**src/rtl/instr_loader.sv**
```systemverilog
// instr_loader: receive side of the CPU instruction-write port.
// Packs a stream of 32-bit words into a word-addressed instruction RAM while
// holding the core in LOAD, then releases it (RUN) and serves registered
// fetch reads. Fetches at or beyond the loaded length return NOP.
//
// Ports:
//   clk_i          clock, rising edge
//   rst_ni         asynchronous reset, active-low
//   wr_instr_en_i  write strobe, one word per high cycle in LOAD
//   wr_instr_i     instruction word to write
//   reload_i       single-cycle pulse: discard program, re-enter LOAD
//   pc_i           fetch byte address (bits [1:0] ignored)
//   instr_o        fetched instruction, registered
//   cpu_run_o      high in RUN; core stalls while low
//   instr_count_o  words accepted in the current load
//   overflow_o     sticky: write attempted while RAM full
module instr_loader #(
  parameter int unsigned DEPTH = 64,
  parameter int unsigned AW    = $clog2(DEPTH)
) (
  input  logic          clk_i,
  input  logic          rst_ni,
  input  logic          wr_instr_en_i,
  input  logic [31:0]   wr_instr_i,
  input  logic          reload_i,
  input  logic [31:0]   pc_i,
  output logic [31:0]   instr_o,
  output logic          cpu_run_o,
  output logic [AW:0]   instr_count_o,
  output logic          overflow_o
);

  localparam logic [31:0] NOP     = 32'h0000_0013;
  localparam logic [AW:0] DEPTH_C = (AW+1)'(DEPTH);
  localparam logic [AW:0] LAST_C  = (AW+1)'(DEPTH - 1);

  typedef enum logic {
    S_LOAD = 1'b0,
    S_RUN  = 1'b1
  } state_t;

  state_t      state_q, state_d;
  logic [AW:0] count_q, count_d;
  logic        overflow_q, overflow_d;
  logic        mem_we;
  logic [31:0] instr_q, instr_d;

  logic [31:0] mem [DEPTH];

  logic [AW-1:0] fetch_addr;
  logic          fetch_ok;

  // State, count and overflow registers
  always_ff @(posedge clk_i or negedge rst_ni) begin
    if (!rst_ni) begin
      state_q    <= S_LOAD;
      count_q    <= '0;
      overflow_q <= 1'b0;
    end else begin
      state_q    <= state_d;
      count_q    <= count_d;
      overflow_q <= overflow_d;
    end
  end

  // Next-state logic; reload takes priority over any strobe in the same cycle
  always_comb begin
    state_d    = state_q;
    count_d    = count_q;
    overflow_d = overflow_q;
    mem_we     = 1'b0;
    unique case (state_q)
      S_LOAD: begin
        if (reload_i) begin
          count_d    = '0;
          overflow_d = 1'b0;
        end else if (wr_instr_en_i) begin
          if (count_q < DEPTH_C) begin
            mem_we  = 1'b1;
            count_d = count_q + 1'b1;
            // Accepting the final word fills the RAM: leave LOAD immediately
            if (count_q == LAST_C) state_d = S_RUN;
          end else begin
            overflow_d = 1'b1;
          end
        end else if (count_q != '0) begin
          state_d = S_RUN;
        end
      end
      S_RUN: begin
        if (reload_i) begin
          state_d    = S_LOAD;
          count_d    = '0;
          overflow_d = 1'b0;
        end
      end
      default: state_d = S_LOAD;
    endcase
  end

  // Instruction RAM write port (contents not reset)
  always_ff @(posedge clk_i) begin
    if (mem_we) mem[count_q[AW-1:0]] <= wr_instr_i;
  end

  // Fetch qualification: in RUN, upper pc bits clear, word inside loaded range
  assign fetch_addr = pc_i[AW+1:2];
  assign fetch_ok   = (state_q == S_RUN) &&
                      ((pc_i >> (AW + 2)) == 32'd0) &&
                      ({1'b0, fetch_addr} < count_q);

  always_comb begin
    instr_d = NOP;
    if (fetch_ok) instr_d = mem[fetch_addr];
  end

  // Registered fetch result
  always_ff @(posedge clk_i or negedge rst_ni) begin
    if (!rst_ni) instr_q <= NOP;
    else         instr_q <= instr_d;
  end

  assign instr_o       = instr_q;
  assign cpu_run_o     = (state_q == S_RUN);
  assign instr_count_o = count_q;
  assign overflow_o    = overflow_q;

endmodule

```
**config.mk**
```make
export PLATFORM = ihp-sg13g2
export DESIGN_NAME = instr_loader
export DESIGN_NICKNAME = d
export VERILOG_FILES = /design/src/rtl/instr_loader.sv
export SDC_FILE = /design/constraint.sdc
export NUM_CORES = 2
export LEC_CHECK = 0
export ABC_AREA = 1
export BUFFER_PORTS_ARGS = -buffer_cell sg13g2_buf_4
export CAP_MARGIN = 0
export CORE_AREA = 18 18 766 769
export DETAILED_ROUTE_END_ITERATION = 8
export DIE_AREA = 0 0 784 787
export PLACE_DENSITY = 0.55
export SLEW_MARGIN = 25
export SYNTH_ARGS = -nofsm -noshare
export SYNTH_HDL_FRONTEND = slang
export SYNTH_SLANG_ARGS = --single-unit
```
**constraint.sdc**
```tcl
create_clock -name clk_i -period 2.9 [get_ports clk_i]
set_input_delay 0.145 -clock clk_i [delete_from_list [all_inputs] [get_ports clk_i]]
set_output_delay 0.145 -clock clk_i [all_outputs]
set_load 0.02 [all_outputs]
```
**ihp-sg13g2_excerpts/config.mk**
```make
# Excerpt of ihp-sg13g2/config.mk
# The design's config.mk overrides what is set with ?=.
export DONT_USE_CELLS += \
sg13g2_lgcp_1 \
sg13g2_sighold \
sg13g2_slgcp_1 \
sg13g2_dfrbp_2
export IO_PLACER_V ?= Metal2
export IO_PLACER_H ?= Metal3
export CORE_MARGIN ?= 17.5
export PLACE_DENSITY ?= 0.65
export MIN_ROUTING_LAYER    ?= Metal2
export MAX_ROUTING_LAYER    ?= Metal5
```
**ihp-sg13g2_excerpts/tech.lef**
```lef
# Excerpt of ihp-sg13g2/lef/sg13g2_tech.lef
LAYER Metal2
  TYPE ROUTING ;
  DIRECTION VERTICAL ;
  PITCH 0.48 ;
  WIDTH 0.20 ;
END Metal2
LAYER Metal3
  TYPE ROUTING ;
  DIRECTION HORIZONTAL ;
  PITCH 0.42 ;
  WIDTH 0.20 ;
END Metal3
LAYER Metal4
  TYPE ROUTING ;
  DIRECTION VERTICAL ;
  PITCH 0.48 ;
  WIDTH 0.20 ;
END Metal4
LAYER Metal5
  TYPE ROUTING ;
  DIRECTION HORIZONTAL ;
  PITCH 0.42 ;
  WIDTH 0.20 ;
END Metal5
# Excerpt of ihp-sg13g2/lef/sg13g2_stdcell.lef
SITE CoreSite
  CLASS CORE ;
  SIZE 0.48 BY 3.78 ;
END CoreSite
```
**ihp-sg13g2_excerpts/setRC.tcl**
```tcl
# Excerpt of ihp-sg13g2/setRC.tcl
# Resistance in kohm and capacitance in pF, per um of wire. Final timing uses extracted values instead.
set_layer_rc -layer Metal2 -resistance 2.53519E-03 -capacitance 1.69121E-04
set_layer_rc -layer Metal3 -resistance 1.54329E-03 -capacitance 1.82832E-04
set_layer_rc -layer Metal4 -resistance 6.31424E-04 -capacitance 1.66454E-04
set_layer_rc -layer Metal5 -resistance 6.84051E-04 -capacitance 8.57431E-05
set_wire_rc -signal -resistance 2.07259E-03 -capacitance 1.73072E-04
set_wire_rc -clock -resistance 2.48603E-03 -capacitance 1.44812E-04
```
**ihp-sg13g2_excerpts/cells.lib**
```liberty
/* An excerpt, not the whole library; the values are those that the flow read. Cells: for some kinds
   of gate, the type with the most instances after synthesis. Some cells of the worst setup path
   after synthesis are included. Delay tables are given for some arcs of that path, cut to the rows
   and columns near its slews and loads. Everything else is left out. */
/* ihp-sg13g2/lib/sg13g2_stdcell_typ_1p20V_25C.lib */
library (sg13g2_stdcell_typ_1p20V_25C) {
  delay_model : table_lookup;
  capacitive_load_unit (1,pf);
  leakage_power_unit : "1pW";
  time_unit : "1ns";
  voltage_unit : "1V";
  nom_temperature : 25;
  nom_voltage : 1.2;
  operating_conditions (sg13g2_stdcell_typ_1p20V_25C) {
    process : 1;
    temperature : 25;
    voltage : 1.2;
  }
  lu_table_template (TIMING_DELAY_7x7ds1) {
    variable_1 : input_net_transition;
    variable_2 : total_output_net_capacitance;
  }
  cell (sg13g2_dfrbpq_1) {
    area : 48.9888;
    cell_leakage_power : 510.516;
    pin (Q) {
      direction : "output";
      function : "IQ";
      timing () {
        related_pin : "CLK";
        timing_sense : non_unate;
        timing_type : rising_edge;
        cell_rise (TIMING_DELAY_7x7ds1) {
          index_1 ("0.0186, 0.0966");
          index_2 ("0.001, 0.0234, 0.039");
          values ( \
            "0.156312, 0.221556, 0.264872", \
            "0.193883, 0.259702, 0.303134" \
          );
        }
      }
    }
    pin (CLK) {
      direction : "input";
      capacitance : 0.00276968;
    }
    pin (D) {
      direction : "input";
      capacitance : 0.00141962;
    }
    pin (RESET_B) {
      direction : "input";
      capacitance : 0.00508666;
    }
    ff (IQ,IQN) {
      clear : "RESET_B'";
      clocked_on : "CLK";
      next_state : "D";
    }
  }
  cell (sg13g2_inv_2) {
    area : 7.2576;
    pin (Y) {
      direction : "output";
      function : "!(A)";
      timing () {
        related_pin : "A";
        timing_sense : negative_unate;
        timing_type : combinational;
        cell_fall (TIMING_DELAY_7x7ds1) {
          index_1 ("0.0186, 0.0966, 0.174");
          index_2 ("0.001, 0.0468, 0.078");
          values ( \
            "0.0173028, 0.0716669, 0.106156", \
            "0.0342181, 0.117249, 0.15504", \
            "0.0429622, 0.15119, 0.195612" \
          );
        }
      }
    }
    pin (A) {
      direction : "input";
      capacitance : 0.00567488;
    }
  }
  cell (sg13g2_nand2_1) {
    area : 7.2576;
    cell_leakage_power : 81.2456;
    pin (Y) {
      direction : "output";
      function : "!(A*B)";
    }
    pin (A) {
      direction : "input";
      capacitance : 0.00288593;
    }
    pin (B) {
      direction : "input";
      capacitance : 0.00297812;
    }
  }
  cell (sg13g2_nand2_2) {
    area : 10.8864;
    pin (Y) {
      direction : "output";
      function : "!(A*B)";
      timing () {
        related_pin : "A";
        timing_sense : negative_unate;
        timing_type : combinational;
        cell_fall (TIMING_DELAY_7x7ds1) {
          index_1 ("0.0186, 0.0966, 0.174");
          index_2 ("0.001, 0.0468, 0.078");
          values ( \
            "0.027759, 0.128487, 0.194985", \
            "0.0486642, 0.169885, 0.237191", \
            "0.0604594, 0.205843, 0.277278" \
          );
        }
      }
    }
    pin (A) {
      direction : "input";
      capacitance : 0.00559162;
    }
    pin (B) {
      direction : "input";
      capacitance : 0.00571313;
    }
  }
  cell (sg13g2_nor3_1) {
    area : 9.072;
    pin (Y) {
      direction : "output";
      function : "!(A+B+C)";
      timing () {
        related_pin : "A";
        timing_sense : negative_unate;
        timing_type : combinational;
        cell_rise (TIMING_DELAY_7x7ds1) {
          index_1 ("0.0186, 0.0966");
          index_2 ("0.001, 0.0234, 0.039");
          values ( \
            "0.0767666, 0.275602, 0.412142", \
            "0.10234, 0.302984, 0.439952" \
          );
        }
      }
    }
    pin (A) {
      direction : "input";
      capacitance : 0.00301098;
    }
    pin (B) {
      direction : "input";
      capacitance : 0.00302226;
    }
    pin (C) {
      direction : "input";
      capacitance : 0.00289876;
    }
  }
  cell (sg13g2_o21ai_1) {
    area : 9.072;
    cell_leakage_power : 126.64;
    pin (Y) {
      direction : "output";
      function : "!((A1+A2)*B1)";
      timing () {
        related_pin : "A2";
        timing_sense : negative_unate;
        timing_type : combinational;
        cell_rise (TIMING_DELAY_7x7ds1) {
          index_1 ("0.0186, 0.0966, 0.174");
          index_2 ("0.001, 0.0234, 0.039");
          values ( \
            "0.0584838, 0.216364, 0.323736", \
            "0.0878974, 0.251992, 0.359716", \
            "0.108542, 0.286795, 0.394957" \
          );
        }
      }
    }
    pin (A1) {
      direction : "input";
      capacitance : 0.00337155;
    }
    pin (A2) {
      direction : "input";
      capacitance : 0.0033406;
    }
    pin (B1) {
      direction : "input";
      capacitance : 0.00320963;
    }
  }
}
```
; ---- Cells and area after synthesis, for the excerpt's cell types
[synth_cell_usage]
columns = cell_type, count, total_area_um2
row1 = nand2_1, 2877, 20880.1
row2 = o21ai_1, 2220, 20139.8
row3 = dfrbpq_1, 2089, 102337.6
row4 = nand2_2, 219, 2384.1
row5 = nor3_1, 101, 916.3
row6 = inv_2, 5, 36.3
row7 = types not in the excerpt (23), 4688, 48440.7
row8 = all cells, 12199, 195134.9

; ---- Cell delays on the worst setup path before layout
; OpenSTA, ideal clock, no wires.
[synth_launch]
path_kind = register -> register
launch_clock_arrival_ns = 0.0000
[synth_path_arcs]
columns = cell_type, arc, edges, in_slew_ns, fanout, output_load_pF, arc_delay_ns
row1 = dfrbpq_1, CLK to Q, rise to rise, 0.0000, 2, 0.0239, 0.2137
row2 = buf_4, A to X, rise to rise, 0.1050, 7, 0.0238, 0.1348
row3 = inv_2, A to Y, rise to fall, 0.0440, 6, 0.0209, 0.0505
row4 = nor3_1, A to Y, fall to rise, 0.0415, 1, 0.0039, 0.1097
row5 = buf_4, A to X, rise to rise, 0.0901, 8, 0.0413, 0.1425
row6 = and3_1, A to X, rise to rise, 0.0594, 1, 0.0027, 0.1122
row7 = buf_2, A to X, rise to rise, 0.0317, 3, 0.0115, 0.0785
row8 = nand2_2, A to Y, rise to fall, 0.0359, 2, 0.0120, 0.0576
row9 = buf_8, A to X, fall to fall, 0.0502, 10, 0.0563, 0.0977
row10 = buf_8, A to X, fall to fall, 0.0373, 10, 0.0315, 0.0827
row11 = o21ai_1, A2 to Y, fall to rise, 0.0279, 1, 0.0014, 0.0649
[synth_path_end]
arrival_ns = 1.1449
t_required_ns = 2.7717
setup_slack_ns = 1.6268

==> summary.txt <==
STA
  • Pins over their fanout limit: 2
  • Setup violators final: 0
  • Fin Setup TNS: 0 ns
  • Fmax: 0.420 GHz
  • RSZ-0062 raised after global routing: false
  • Minimum clock period: 2.38 ns
  • Final Cycle Share: 82.1%
  • Slew margin rel.: 70.6%
  • Pins Over Slew Limit: 0
  • Worst Skew: 0.0213 ns
  • Hold slack: 0.175 ns
  • Endpoints failing hold: 0
  • Slew @ Worst Pin: 0.736 ns

Drt
  • Remaining DRCs: 0
  • DR vias/cell: 5.60
  • Length of routed Metal3 wiring: 219 mm
  • WL/cell: 29.6 um
  • Detail Route Antenna Nets: 0
  • Drt total wl: 456 mm
  • DRT Pass-1 Iters: 5
  • WL Metal2: 226 mm
  • Vias: 86,200
  • Initial drt markers: 3,648
  • Detail Route Metal4 WL: 8.96 mm

Status
  • Failing checks: fanout limit
  • Status: finished, violations left

Worst setup path
  • Crit Path Class: input port to register
  • Cell count of the worst reg-to-reg path: 9
  • Worst path cell trace: dlygate4sd3_1 > dlygate4sd3_1 > buf_4 > nor2_2 > nand2_2 > nor2b_2 > nand2_2 > buf_4 > buf_1 > o21ai_1
  • Setup crit end kind: register
  • Slowest-stage cell, CP: nand2_2
  • Arrival time at the worst endpoint: 2.72 ns
  • Worst R2R Start: cpu_run_o
  • Worst Setup SP: reload_i
  • FF-to-FF End: mem[1][8]
  • Worst setup path end: mem[1][8]
  • Startpoint types: input port
  • Largest stage delay, worst path: 0.48 ns
  • CP required: 3.24 ns
  • Reg2reg setup slack: 0.65 ns
  • Max FO, Critical Path: 8

Logic synthesis
  • Proportion of synthesized area in mux cells: 0%
  • Sequential fraction of the synthesis area: 52.4%
  • Synth area leader: dfrbpq_1
  • Post-synthesis simple-gate area fraction: 24.7%
  • Distinct cells, synth: 29
  • Xor-xnor portion of the synthesized cell area: 0%
  • Synth Area per Inst: 16.0 um^2
  • Syn Inst Count: 12,200
  • Post-synth top cells: nand2_1, o21ai_1, dfrbpq_1
  • Main combinational cell family by area after synthesis: simple AND/OR/NAND/NOR gates
  • Ys flop type: dfrbpq_1
  • Leading post-synthesis cells by cell area: dfrbpq_1, nand2_1, o21ai_1
  • Compound-Gate Fraction of Synth Area: 11.7%
  • Count leader, synth: nand2_1
  • Syn. warnings: 1
  • Area of the mapped netlist: 0.195 mm^2
  • Yosys top cell area share: 52.4%
  • Synth Register Bits: 2,089

Placement
  • Post-DP HPWL: 350 mm
  • Placed cells: 15,000
  • IO buf count: 106
  • Post-DP Area: 0.207 mm^2
  • GPL Wtd Cong: 0.455

Job
  • Max_cap viols: 0

CTS
  • CTS tree: built
  • H-tree depth: 6
  • Clk sinks: 2,089
  • Clock root buffer: buf_16
  • TritonCTS Buffers: 343
  • Clk slew on worst S/H paths: 0.03 ns
  • Clk buf depth: 4
  • Cts repair resizes: 0
  • Clk Latency, worst-skew pair: 0.49 ns

Finish
  • Fin cells: 15,400
  • Syn-to-layout area delta: 14.9%
  • # fillers: 35,000
  • Nets: 15,400
  • Share of layout cells above drive strength 1: 6.31%
  • Fin area: 0.224 mm^2

Floorplanning
  • Top-Level Pins: 109
  • Die X: 784 um
  • Starting Density: 34.9%
  • N_taps: 0
  • Row Count: 198
  • Die ar.: 0.617 mm^2
  • CORE AREA: 0.559 mm^2
  • Die height: 787 um

Worst hold path
  • Tightest Hold Check Type: input port to register

Global routing
  • Vias in the first global route: 86,900
  • Initial antenna violation count: 11
  • Wire length of the first global-routing pass: 662 mm
  • Total GRT Usage: 9.22%
  • Largest net degree at the start of global routing: 17
  • Grt total ovfl: 0

Pwr
  • Power Density: 324 mW/mm^2
  • Worst VDD drop: 23.7 mV
  • Leakage: 22.0 uW
## power by group
| part | switching, uW | internal, uW | total (uW) |
|---|---|---|---|
| registers | 382 | 40600 | 41000 |
| clock network | 9360 | 18200 | 27500 |
| logic | 2720 | 1470 | 4190 |
| total | 12500 | 60200 | 72700 |
## registers in the layout, summed over array words and instances (netlist names)
signal and count:
cpu_run_o 1, instr_count_o 7, instr_o 32, mem 2048, overflow_o 1
## layer usage
layer	vias to the layer above	part of all wire, %	track usage [%]
Metal1	45800	-	-
Metal2	39200	50	20.5
Metal3	1189	48	16.5
Metal4	33	2.0	0.0523
Metal5	-	0.34	0.105
## placed cells by master (no fill, tap or decap), drive strengths merged, types with 4 or more instances in the layout
master          n
o21ai        2220
buf          2286
a21oi         287
dfrbpq       2089
nand2b        812
dlygate4sd3    29
nor3          102
nand3        1265
nand2        3096
tiehi        2048
nor4            5
inv           573
nor2b          61
a22oi           4
nand3b        136
nor2          378
## metrics by stage
stage               power (uW)  setup slack [ns]  utilization [%]
finish                   72700             0.519             40.1
global route             74500             0.521             40.1
CTS                      72800             0.683             40.1
detailed placement       45400             0.407             37.1
global placement         45400             0.422             37.1
floorplan                44200              1.63                -
## worst max-delay path, delay by kind of cell
kind / cells / cell delay (ns)
and+or+nand+nor: 4 / 1.22
buffers and inverters: 5 / 1.23
AOI/OAI and AO/OA: 1 / 0.12
## worst min path at each step
stage | to | cells after the start | slack (ns) | startpoint
6_report | mem[38][6] | 3 | 0.17 | wr_instr_i[6]
5_1_grt | mem[15][14] | 3 | 0.005 | wr_instr_i[14]
4_1_cts | mem[43][7] | 3 | 0.0005 | wr_instr_i[7]
3_5_place_dp | mem[4][6] | 2 | 0.28 | mem[4][6]
3_3_place_gp | mem[0][11] | 2 | 0.27 | mem[0][11]
2_1_floorplan | cpu_run_o | 0 | 0.24 | rst_ni
## cell type report
cell class,count,area [um^2],area share [%]
antenna,2,10.9,0.00485
tie,2048,14900,6.63
clock inverter,1,5.44,0.00243
sequential,2089,102000,45.6
inverter,572,3120,1.39
multi-input combinational,8374,71000,31.7
timing repair buffer,1953,16500,7.34
clock buffer,362,16400,7.32
## what timing repair did
item                      4_1_cts  5_1_grt
hold endpoints to repair       68        1
setup buffers                   0        0
hold buffers                   28        1
## logic make-up after synthesis
group / after synthesis
buf+inv: 1735
other cells: 1
flops: 2089
simple gates: 5861
compound gates: 2513
No activity file was read; power rests on OpenSTA's default activity.
